## src/rtl/stream_min_max.sv

```systemverilog
// Per-frame running minimum/maximum over a valid/ready sample stream.
// Emits one held result per frame of programmable length, unsigned or signed compare.
module stream_min_max #(
   parameter int unsigned INPUT_BIT_WIDTH = 32,
   parameter int unsigned INDEX_BIT_WIDTH = 8,
   parameter bit          SIGNED          = 1'b0
) (
   input  logic                       Clk,
   input  logic                       Reset,
   input  logic                       Clear,
   input  logic [INDEX_BIT_WIDTH-1:0] FrameLength,
   input  logic                       InValid,
   input  logic [INPUT_BIT_WIDTH-1:0] InData,
   output logic                       InReady,
   output logic                       OutValid,
   input  logic                       OutReady,
   output logic [INPUT_BIT_WIDTH-1:0] OutMax,
   output logic [INPUT_BIT_WIDTH-1:0] OutMin,
   output logic [INDEX_BIT_WIDTH-1:0] OutMaxIndex,
   output logic [INDEX_BIT_WIDTH-1:0] OutMinIndex
);

   typedef enum logic [1:0] {
      IDLE  = 2'd0,
      ACCUM = 2'd1,
      HOLD  = 2'd2
   } state_t;

   state_t                     state;
   logic [INDEX_BIT_WIDTH-1:0] count;
   logic [INDEX_BIT_WIDTH-1:0] len;
   logic [INPUT_BIT_WIDTH-1:0] run_max;
   logic [INPUT_BIT_WIDTH-1:0] run_min;
   logic [INDEX_BIT_WIDTH-1:0] max_idx;
   logic [INDEX_BIT_WIDTH-1:0] min_idx;

   logic                       accept;
   logic                       gt;
   logic                       lt;
   logic                       last;
   logic [INDEX_BIT_WIDTH-1:0] len_eff;
   logic [INPUT_BIT_WIDTH-1:0] nxt_max;
   logic [INPUT_BIT_WIDTH-1:0] nxt_min;
   logic [INDEX_BIT_WIDTH-1:0] nxt_max_idx;
   logic [INDEX_BIT_WIDTH-1:0] nxt_min_idx;

   function automatic logic greater(input logic [INPUT_BIT_WIDTH-1:0] a,
                                    input logic [INPUT_BIT_WIDTH-1:0] b);
      if (SIGNED) return $signed(a) > $signed(b);
      else        return a > b;
   endfunction

   // Ready depends only on state and reset, never on the input side.
   assign InReady = (state != HOLD) && !Reset;

   always_comb begin
      accept      = InValid && InReady;
      gt          = greater(InData, run_max);
      lt          = greater(run_min, InData);
      last        = (count == INDEX_BIT_WIDTH'(len - INDEX_BIT_WIDTH'(1)));
      len_eff     = (FrameLength == '0) ? INDEX_BIT_WIDTH'(1) : FrameLength;
      nxt_max     = gt ? InData : run_max;
      nxt_min     = lt ? InData : run_min;
      nxt_max_idx = gt ? count : max_idx;
      nxt_min_idx = lt ? count : min_idx;
   end

   always_ff @(posedge Clk) begin
      if (Reset) begin
         state       <= IDLE;
         count       <= '0;
         len         <= '0;
         run_max     <= '0;
         run_min     <= '0;
         max_idx     <= '0;
         min_idx     <= '0;
         OutValid    <= 1'b0;
         OutMax      <= '0;
         OutMin      <= '0;
         OutMaxIndex <= '0;
         OutMinIndex <= '0;
      end else begin
         case (state)
            IDLE: begin
               if (!Clear && accept) begin
                  len     <= len_eff;
                  run_max <= InData;
                  run_min <= InData;
                  max_idx <= '0;
                  min_idx <= '0;
                  count   <= INDEX_BIT_WIDTH'(1);
                  if (len_eff == INDEX_BIT_WIDTH'(1)) begin
                     state       <= HOLD;
                     OutValid    <= 1'b1;
                     OutMax      <= InData;
                     OutMin      <= InData;
                     OutMaxIndex <= '0;
                     OutMinIndex <= '0;
                  end else begin
                     state <= ACCUM;
                  end
               end
            end
            ACCUM: begin
               if (Clear) begin
                  state <= IDLE;
                  count <= '0;
               end else if (accept) begin
                  run_max <= nxt_max;
                  run_min <= nxt_min;
                  max_idx <= nxt_max_idx;
                  min_idx <= nxt_min_idx;
                  count   <= INDEX_BIT_WIDTH'(count + INDEX_BIT_WIDTH'(1));
                  if (last) begin
                     state       <= HOLD;
                     OutValid    <= 1'b1;
                     OutMax      <= nxt_max;
                     OutMin      <= nxt_min;
                     OutMaxIndex <= nxt_max_idx;
                     OutMinIndex <= nxt_min_idx;
                  end
               end
            end
            HOLD: begin
               // Clear is deliberately ignored here; only the consumer releases the result.
               if (OutReady) begin
                  state    <= IDLE;
                  OutValid <= 1'b0;
                  count    <= '0;
               end
            end
            default: begin
               state    <= IDLE;
               OutValid <= 1'b0;
               count    <= '0;
            end
         endcase
      end
   end

endmodule

```

## config.mk

```make
export PLATFORM = ihp-sg13g2
export DESIGN_NAME = stream_min_max
export DESIGN_NICKNAME = d
export VERILOG_FILES = /design/src/rtl/stream_min_max.sv
export SDC_FILE = /design/constraint.sdc
export NUM_CORES = 1
export LEC_CHECK = 0
export ABC_AREA = 1
export CORE_AREA = 20 20 228 231
export CTS_BUF_LIST = sg13g2_buf_16
export CTS_CLUSTER_SIZE = 5
export DETAILED_ROUTE_END_ITERATION = 8
export DIE_AREA = 0 0 248 251
export DONT_BUFFER_PORTS = 1
export PLACE_DENSITY = 0.77
export SYNTH_ARGS = -nofsm -noshare
export SYNTH_HDL_FRONTEND = slang
export SYNTH_SLANG_ARGS = --single-unit
```

## constraint.sdc

```tcl
create_clock -name Clk -period 3.55 [get_ports Clk]
set_clock_uncertainty 0.15 [all_clocks]
set_input_delay 0.1775 -clock Clk [delete_from_list [all_inputs] [get_ports Clk]]
set_output_delay 0.1775 -clock Clk [all_outputs]
set_load 0.02 [all_outputs]
```

* Yosys cells after proc, flatten, opt, wreduce, memory -nomap -nowiden
Index checks and enable logic that the tools add are counted.
Cells by class: order comparisons 2, mux-type cells 58, reductions and logical operators 14, $add $sub $neg 2, eq/ne operators 13
Operator list (count):
- $mux 32 | 15
- $pmux 32 s2 | 4
- $mux 8 | 20
- $gt 32x32->1 | 2
- $pmux 8 s2 | 4
- $pmux 8 s3 | 1
- $ne 2x2->1 const B | 7
- $mux 2 | 6
- $reduce_and 6->1 | 2
- $add 8x1->8 const B | 1
- $eq 8x1->1 const B | 1
- $eq 8x8->1 | 1
- $logic_not 8->1 | 1
- $reduce_and 4->1 | 2
- $sub 8x1->8 const B | 1
- $mux 1 | 6
- $ne 3x3->1 const B | 2
- $pmux 2 s3 | 1
- $logic_and 1x1->1 | 3
- $pmux 1 s3 | 1
- $reduce_and 3->1 | 1
- $eq 2x1->1 const B | 1
- $eq 2x2->1 const B | 1
- $logic_not 1->1 | 2
- other kinds (3) | 3
Word-level totals: word-level logic and storage cells 101, register bits after elaboration 179, input bits 45, output and inout bits 82

* Longest topological paths before layout
Gate-level depths: netlist of the first run.
depth after elaboration 6, depth in mapped cells 19, depth with buffers taken out 17

* Worst setup path before layout of the first run
OpenSTA, ideal clock, no wires.
path type register to register, from reg state[1], to reg OutMax[20], buffers on the path 4, slack 1.913 ns, cell stages (with the launch flop) 19, setup time 0.121 ns, arrival 1.367 ns, cell sequence dfrbpq_1 -> buf_4 -> a21oi_2 -> nand2_2 -> nor2_2 -> nor2_2 -> nor2_2 -> inv_1 -> a21o_1 -> buf_8 -> inv_8 -> nand2_2 -> nand2_1 -> nand2_2 -> buf_16 -> buf_16 -> nand2b_1 -> nand2_2 -> a21oi_2
On the way: word-level cells in the longest chain between the ends 6, elaborated cells on any way between the ends 14
RTL lines:
- start, declared | RTL line 29 | state_t state;
- start signal, assigned | RTL line 70 | state <= IDLE;
- start signal, assigned | RTL line 93 | state <= HOLD;
- start signal, assigned | RTL line 100 | state <= ACCUM;
- $ne 2x2->1 * | RTL line 54 | assign InReady = (state != HOLD) && !Reset;
- $logic_and 1x1->1 * | RTL line 54
- named net InReady | RTL line 14 | output logic InReady,
- $logic_and 1x1->1 * | RTL line 57 | accept = InValid && InReady;
- $logic_and 1x1->1 | RTL line 85 | if (!Clear && accept) begin
- $ne 2x2->1 (no line)
- $reduce_and 6->1 (no line) *
- end signal, assigned | RTL line 95 | OutMax <= InData;
- end signal, assigned | RTL line 117 | OutMax <= nxt_max;
- end, declared | RTL line 17 | output logic [INPUT_BIT_WIDTH-1:0] OutMax,
The timed path passes the listed nets; every way through them passes the cells marked *. A chain may end at the register's enable or synchronous reset.

* Worst setup path after layout of the first run
from reg state[0], to reg OutMax[24]
The elaborated chain is that of the path after synthesis.

==> flow_summary.ini, run 1 <==
[setup_path]
timing.rr.start = state[0]
start_kind = register
cp-startpoint = state[0]
required_ns = 3.56
crit_fanout = 8
cp-end-kind = register
critical_path_arrival_ns = 2.55
critical_path_class = register to register

[cells_and_area]
fin_nets = 1741
final_cells = 1707
syn2layout_area_growth_pct = 17.6
antennaDiodeCount = 0
final_area_um2 = 25000
drive_above_1_share_pct = 27.5
fillCellCount = 2275

[power]
netSwitchingPower_uw = 1130
p_seq_share_pct = 46.6
p_per_area_nw_per_um2 = 244
p_comb_share_pct = 7.4
p_int_uw = 4970
leakage_uw = 1.32
ir_drop_uv = 4760
p_clk_share_pct = 46.0
power.share.switching_pct = 18.5

[synth]
syn_area_um2 = 21300
yosysMostFrequentCell = dfrbpq_1
synth_common_cells = dfrbpq_1 (179), nand2_2 (177), a21oi_2 (138), nand2_1 (135), o21ai_1 (125)
synth_cell_types = 36
ys_ff_latch = 179
synth.area.top_cells = dfrbpq_1 (41%), a21oi_2 (9.4%), nand2_2 (9.1%)
syn-instance-count = 1393
synth_seq_area_share_pct = 41.2
ys_warn_count = 1
avgSynthCellArea_um2 = 15.3
synth_ff_type = dfrbpq_1
synth_top_cell_area_share_pct = 41.2
yosysTopAreaCell = dfrbpq_1

[place]
portBuffers = 0
detailed_place_hpwl_mm = 32.7
placed_cell_area_um2 = 22000
dp.cells = 1602
place_congestion = 0.523
pre_cts_slack_ns = 1.07

[sta]
drv_slew = 0
tightest_slew_ns = 0.575
drv_fanout = 1
fin_ws_ns = 1.02
final.period_utilization_pct = 71.4
rsz0062_at_grt = no
whs_ns = 0.0299
fmax_mhz = 395
final-setup-viol-count = 0
fin_crit_ns = 2.53
relSlewSlack_pct = 77.1
tns_ns = 0
hold_viol = 0

[drt]
metal2_length_mm = 22.5
drt_iter0_markers = 473
viasPerCell = 5.80
dr.pass1.iters = 4
drt_wl_total_mm = 43.1
ant_nets = 0
num_vias = 9901
drc = 0
wl_per_cell_um = 25.3
wl_metal4_mm = 1.36
wl_metal3_mm = 19.3

[clock_tree]
clkTransAtPathRegs_ns = 0.02
clkLatencyLatePin_ns = 0.29
cts_hold_buffers = 42
cts_sinks = 179
cts_tree = built
root_buffer = buf_16
post_cts.repair.setup_buffers = 0
cts_buffers = 49
ctsResizeCount = 0
cts_buffer_depth = 3
htreeDepth = 5

[global_routing]
grt_max_degree = 17
antenna_found_initial = 0
overflow = 0
grt_use_total_pct = 9.20
grt_pass1_wl_mm = 67.0
grt_pass1_vias = 9937

[die]
fp.dieArea_um2 = 62200
design.core.area_um2 = 43200
std_cell_rows = 55
fp.dieW_um = 248
ios = 127
start_util_pct = 49.2
tapcell.inserted = 0
chipHeight_um = 251

[hold_path]
hp-start = InData[17]
hp-class = input port to register

[status]
violations = fanout limit
status = finished with violations

[flow_run]
maxCapViolations = 0
[state kept, by name, summed over array words and instances, names as in the netlist]
| name | count |
|---|---|
| OutValid | 1 |
| len | 8 |
| run_min | 32 |
| min_idx | 8 |
| OutMin | 32 |
| run_max | 32 |
| OutMax | 32 |
| state | 2 |
| OutMinIndex | 8 |
| max_idx | 8 |
| count | 8 |
| OutMaxIndex | 8 |
[power by group through the flow]
stage | combinational (uW) | sequential, uW | clock (uW)
after floorplan | 347 | 2850 | 0
after global placement | 399 | 2860 | 0
after detailed placement | 409 | 2860 | 0
after global routing | 503 | 2850 | 2920
final | 454 | 2840 | 2810
after CTS | 448 | 2840 | 2830
[layout by cell type (no fill, tap or decap), types with 2 or more instances in the layout]
master and n:
nand2_2 177, nand2_1 135, a22oi_1 18, a21o_1 3, a21oi_2 138, xnor2_1 12
dfrbpq_1 179, o21ai_1 125, buf_16 49, nor2_2 11, xor2_1 3, and2_1 4
buf_2 4, nor3_1 11, nor2b_1 5, tiehi 179, nand2b_2 49, a21oi_1 60
inv_1 123, inv_2 20, nor2_1 57, dlygate4sd3_1 42, buf_1 111, and3_1 4
nand2b_1 51, nand3b_1 2, inv_4 9, nand3_1 107, nand4_1 4, nor3_2 9
[final timing paths]
kind	end	slack, ns	cells past startpoint
setup / recovery	OutMax[24]	1.02	18
hold reg to reg	count[3]	0.14	2
setup reg to reg	OutMax[24]	1.02	18
hold / removal	OutMax[17]	0.03	4
[worst max-delay path, stage by stage (launching register included)]
cell and delay, ns:
dfrbpq_1 0.19, inv_1 0.08, a21oi_2 0.16, nand2_2 0.10, nor2_2 0.08, nor2_2 0.06
nor2_2 0.05, inv_1 0.05, a21o_1 0.17, inv_8 0.05, nand2_2 0.06, nand2_1 0.06
nand2_2 0.25, buf_1 0.24, buf_1 0.22, buf_1 0.23, nand2b_1 0.09, nand2_2 0.06
a21oi_2 0.06
[cell type report]
| class | count | area (um^2) | area share, % |
|---|---|---|---|
| sequential | 179 | 8770 | 35.1 |
| clock buffer | 49 | 2220 | 8.89 |
| multi-input combinational | 988 | 10200 | 40.8 |
| tie | 179 | 1300 | 5.20 |
| clock inverter | 13 | 70.8 | 0.283 |
| inverter | 141 | 894 | 3.58 |
| timing repair buffer | 158 | 1540 | 6.17 |
[cell families after synthesis]
logic type | Yosys count | share of synthesized area, %
AO/OA/AOI/OAI | 345 | 18.5
XOR/XNOR | 15 | 1.02
buffers and inverters | 225 | 10.8
flip-flops | 179 | 41.2
other | 1 | 0.0341
AND/OR/NAND/NOR | 628 | 28.5
[per-stage QoR]
step	total power (uW)	utilization, %
after floorplan	3200	-
after global placement	3260	51.0
after detailed placement	3270	51.0
after CTS	6130	57.8
after global routing	6270	57.9
final	6100	57.9
[per-layer routing]
metal	part of all wire [%]	up-vias	GRT usage, %
Metal1	-	5140	-
Metal2	52	4501	23.3
Metal3	45	258	14.5
Metal4	3.2	2	0.0356
Metal5	0.012	-	0
Note: power is estimated with default switching activity, not from simulation.
==> inputs of run 2 (changes only) <==
PLACE_DENSITY = 0.8   (was 0.77)
clock period = 2 ns   (was 3.55 ns; I/O delays follow)
==> flow_summary.ini, run 2 (same netlist as run 1, synthesis figures left out) <==
[setup_path]
critical_path_arrival_ns = 1.97
rr_worst_depth = 15
critical_path_class = register to register
cp-endpoint = OutMin[27]
timing.rr.start = len[1]
cp-end-kind = register
r2r_slack_ns = 0.05
required_ns = 2.03
start_kind = register
reg2reg_to = OutMin[27]
crit_fanout = 6
cp-startpoint = len[1]

[drt]
num_vias = 10173
wl_per_cell_um = 25.7
viasPerCell = 5.75
drc = 0
ant_nets = 0
drt_wl_total_mm = 45.5
drt_iter0_markers = 556
dr.pass1.iters = 4

[place]
portBuffers = 0
place_congestion = 0.532
detailed_place_hpwl_mm = 33.6

[status]
status = finished with violations
violations = fanout limit

[die]
fp.dieW_um = 248
start_util_pct = 49.2
std_cell_rows = 55
ios = 127
design.core.area_um2 = 43200
tapcell.inserted = 0
fp.dieArea_um2 = 62200
chipHeight_um = 251

[power]
totalPowerFinal_uw = 10900
leakage_uw = 1.28
ir_drop_uv = 12200
p_per_area_nw_per_um2 = 417

[global_routing]
antenna_found_initial = 0
grt_pass1_wl_mm = 69.6
overflow = 0
grt_max_degree = 17
grt_pass1_vias = 10095
grt_use_total_pct = 9.62

[cells_and_area]
final_cell_mix = tiehi (179), nand2_2 (179), dfrbpq_1 (172)
fin_nets = 1802
utilization_pct = 60.5
antennaDiodeCount = 0
syn2layout_area_growth_pct = 23.0
drive_above_1_share_pct = 30.5

[clock_tree]
cts_sinks = 179
root_buffer = buf_16
clkTransAtPathRegs_ns = 0.02
htreeDepth = 5
cts_tree = built
cts_buffers = 49
cts_buffer_depth = 3
clkLatencyLatePin_ns = 0.30

[sta]
drv_fanout = 1
fmax_mhz = 513
final.period_utilization_pct = 97.4
tightest_slew_ns = 0.322
fin_crit_ns = 1.95
drv_slew = 0
relSlewSlack_pct = 87.2
hold_viol = 0
final-setup-viol-count = 0
rsz0062_at_grt = yes

[hold_path]
hp-start = Reset
hp-class = input port to register

[flow_run]
maxCapViolations = 0
-- run 2: per-stage QoR --
step / worst slack [ns] / TNS [ns] / hold slack (ns) / instances / cell area [um^2]
after floorplan: 0.363 / 0 / 0.0495 / 1571 / 22600
after global routing: -0.0718 / -1.21 / 0.0455 / 1768 / 26200
after detailed placement: 0.0160 / 0 / 0.0165 / 1631 / 22500
after global placement: 0.113 / 0 / 0.0135 / 1631 / 22500
after CTS: 0.00250 / 0 / 0.0548 / 1744 / 25600
final: 0.0511 / 0 / 0.0557 / 1768 / 26200
-- run 2: routing by layer --
metal   track usage (%)  up-vias  routed length (um)
Metal1                -     5250                   -
Metal3             14.7      327               19400
Metal4            0.185        2                2010
Metal5                0        -                  42
Metal2             24.8     4594               24100
-- run 2: worst min path at each step --
stage,end,slack (ns),cells past startpoint
floorplan,len[1],0.05,2
CTS,state[0],0.05,5
global placement,state[1],0.01,1
global route,OutMin[31],0.05,3
finish,OutMin[31],0.06,3
detailed placement,OutMin[31],0.02,1
-- run 2: cell type report --
class,count,area [um^2]
Fill cell,2199,17100
Multi-Input combinational cell,988,10200
Sequential cell,179,8780
Timing Repair Buffer,219,2670
Clock buffer,49,2220
Tie cell,179,1300
Inverter,141,900
Clock inverter,13,70.8
-- run 2: critical path: stages, from the launching register on --
cell	delay (ns)
dfrbpq_2	0.19
nor2_2	0.10
nand4_1	0.24
xnor2_1	0.17
xnor2_1	0.12
nor2_2	0.06
nand2_2	0.07
a21oi_2	0.09
nand2_2	0.14
buf_8	0.12
buf_16	0.08
buf_1	0.07
buf_2	0.08
nand2b_1	0.05
nand2_2	0.05
a21oi_2	0.06
-- run 2: repair_timing --
action | in CTS | in global routing
hold buffers | 47 | 0
setup endpoints to repair | 16 | 158
resized for setup | 1 | 66
pin swaps | 0 | 22
hold endpoints to repair | 154 | 0
setup buffers | 4 | 24
-- run 2: power breakdown --
part / switching, uW / internal, uW / total [uW]
sequential: 59.5 / 4990 / 5050
combinational: 554 / 325 / 879
clock: 1400 / 3570 / 4970
total: 2020 / 8880 / 10900
==> inputs of run 3 (changes only) <==
ABC_AREA = default   (was 1)
CORE_AREA = 20 20 215 218   (was 20 20 228 231)
DIE_AREA = 0 0 235 238   (was 0 0 248 251)
GPL_TIMING_DRIVEN = 0   (was default)
==> flow_summary.ini, run 3 <==
[synth]
ys_ff_latch = 179
avgSynthCellArea_um2 = 15.8
ys_warn_count = 1
synth_common_cells = dfrbpq_1 (179), a21oi_1 (131), inv_1 (112), nand2_1 (105), nor2_1 (73)
syn_area_um2 = 18800
yosysTopAreaCell = dfrbpq_1
synth_top_cell_area_share_pct = 46.8
syn-instance-count = 1189
synth_ff_type = dfrbpq_1
synth.area.top_cells = dfrbpq_1 (47%), a21oi_1 (6.3%), mux2_1 (6.3%)
synth_seq_area_share_pct = 46.8
yosysMostFrequentCell = dfrbpq_1
synth_cell_types = 35

[setup_path]
critical_path_arrival_ns = 2.44
critical_path_class = register to register
r2r_slack_ns = -0.42
cp-end-kind = register
crit_family = simple AND/OR/NAND/NOR gates
crit_path_frequent_cell = buf_8
cp_cell_sequence = xnor2_1 -> nand4_1 -> buf_2 -> nor3_2 -> nand2_2 -> nor4_2 -> a221oi_1 -> a22oi_1 -> buf_8 -> buf_16 -> a21oi_2 -> buf_8 -> buf_8 -> buf_16 -> mux2_1
reg2reg_to = run_min[11]
start_kind = register
rr_worst_depth = 15
critical_path.max_stage_delay_ns = 0.22
cpMaxStageDelayCell = nor4_2
crit_fanout = 8
timing.critical_path.buf_inv = 6
timing.rr.start = run_min[29]
required_ns = 2.02

[sta]
whs_ns = 0.0397
drv_fanout = 1
relSlewSlack_pct = 78.6
drv_slew = 0
fin_ws_ns = -0.420
tightest_slew_ns = 0.535
hold_viol = 0
fin_crit_ns = 2.42
final-setup-viol-count = 153
rsz0062_at_grt = yes
fmax_mhz = 413
final.period_utilization_pct = 121

[cells_and_area]
fin_nets = 1650
final_common_cell = tiehi
syn2layout_area_growth_pct = 40.8
drive_above_1_share_pct = 16.8
antennaDiodeCount = 0
final_cell_mix = tiehi (179), dfrbpq_1 (160), inv_1 (124)
final_cells = 1616

[global_routing]
antenna_found_initial = 0
overflow = 0
grt_pass1_wl_mm = 76.6
grt_max_degree = 17
grt_pass1_vias = 9902
grt_use_total_pct = 12.0

[power]
p_comb_share_pct = 9.4
totalPowerFinal_uw = 11100
p_per_area_nw_per_um2 = 422
p_clk_share_pct = 45.0
netSwitchingPower_uw = 2060
p_int_uw = 9070
leakage_uw = 0.983
power.share.switching_pct = 18.5
p_seq_share_pct = 45.6
ir_drop_uv = 6960

[place]
pre_cts_slack_ns = -0.866
portBuffers = 0
detailed_place_hpwl_mm = 35.6
dp.cells = 1438
place_congestion = 0.516

[clock_tree]
cts_buffers = 49
clkTransAtPathRegs_ns = 0.03
cts_sinks = 179
htreeDepth = 5
cts_buffer_depth = 3
root_buffer = buf_16
cts_tree = built
clkLatencyLatePin_ns = 0.30

[die]
fp.dieArea_um2 = 55900
chipHeight_um = 238
start_util_pct = 50.0
fp.dieW_um = 235
tapcell.inserted = 0
std_cell_rows = 51
ios = 127
design.core.area_um2 = 37500

[drt]
drc = 0
viasPerCell = 6.76
drt_iter0_markers = 827
drt_wl_total_mm = 56.8
num_vias = 10924
wl_per_cell_um = 35.1
ant_nets = 0
dr.pass1.iters = 5

[hold_path]
hold_depth = 4
min_to = len[0]
hp-start = FrameLength[6]
hp-class = input port to register

[status]
violations = fanout limit, setup timing
status = finished with violations

[flow_run]
maxCapViolations = 0
==> run 3: cell count changes in the layout (fill, tap and decap cells not counted), moves of 27 or more <==
| cell | delta |
|---|---|
| nand2_2 | -169 |
| a21oi_2 | -112 |
| nand3_1 | -75 |
| mux2_1 | +63 |
| o21ai_1 | -55 |
| a21oi_1 | +46 |
| a221oi_1 | +45 |
| nand2b_2 | -45 |
| nand2_1 | -37 |
| buf_8 | +34 |
| nor2b_1 | +28 |
| buf_16 | +27 |
==> run 3: how the worst max path moves through the flow <==
stage / startpoint / to / slack [ns] / cells after the start
after floorplan: run_min[31] / run_min[16] / 0.21 / 11
after global placement: run_min[31] / run_min[20] / -0.22 / 11
after detailed placement: state[1] / OutMax[5] / -0.87 / 18
after CTS: run_min[21] / run_min[21] / -0.20 / 13
after global routing: run_min[29] / run_min[21] / -0.50 / 15
final: run_min[29] / run_min[11] / -0.42 / 15
==> run 3: through the flow <==
step           cell area, um^2  setup TNS, ns  util, %
2_1_floorplan            20000              0        -
3_3_place_gp             20000         -18.27     53.5
3_5_place_dp             20600         -88.66     54.9
4_1_cts                  25400         -14.10     67.9
5_1_grt                  26400         -54.32     70.4
6_report                 26400         -43.01     70.4
==> run 3: cells by family after synthesis <==
group	count (synthesis)	synth area share [%]
xor+xnor	49	3.79
compound gates	293	16.2
flops	179	46.8
mux	65	6.29
buf+inv	224	9.44
other cells	1	0.0387
simple gates	378	17.5
==> run 3: area by class of cell <==
type | count | area (um^2)
buffer | 97 | 1400
clock buffer | 49 | 2220
clock inverter | 13 | 70.8
fill | 1434 | 11100
inverter | 112 | 611
multi-input combinational | 785 | 8540
sequential | 179 | 8800
tie | 179 | 1300
timing repair buffer | 202 | 3450
==> run 3: tightest hold or removal path, cell delays in order <==
cell and delay [ns]:
or4_1 0.06, nor4_1 0.10, nor3_1 0.13, nor2_1 0.06
==> run 3: layer usage <==
layer | part of all wire (%) | vias to the layer above | track usage (%) | wire (um)
Metal2 | 48 | 5177 | 30.8 | 27400
Metal4 | 12 | 28 | 1.41 | 7070
Metal5 | 0.17 | - | 0 | 94
Metal1 | - | 4834 | - | -
Metal3 | 39 | 885 | 17.3 | 22300
==> run 3: repair_timing <==
item                                    CTS  global route
hold buffers                             48             0
hold endpoints to repair                107             0
setup buffers                            43            70
pin swaps                                66            57
endpoints found under the setup margin  157           158
resized for setup                       208           104
==> run 3: power by group through the flow <==
stage,clock (uW),sequential (uW),combinational [uW]
after global placement,0,5090,636
after global routing,5150,5080,1100
final,5010,5080,1050
after floorplan,0,5070,524
after CTS,4970,5060,874
after detailed placement,0,5090,684
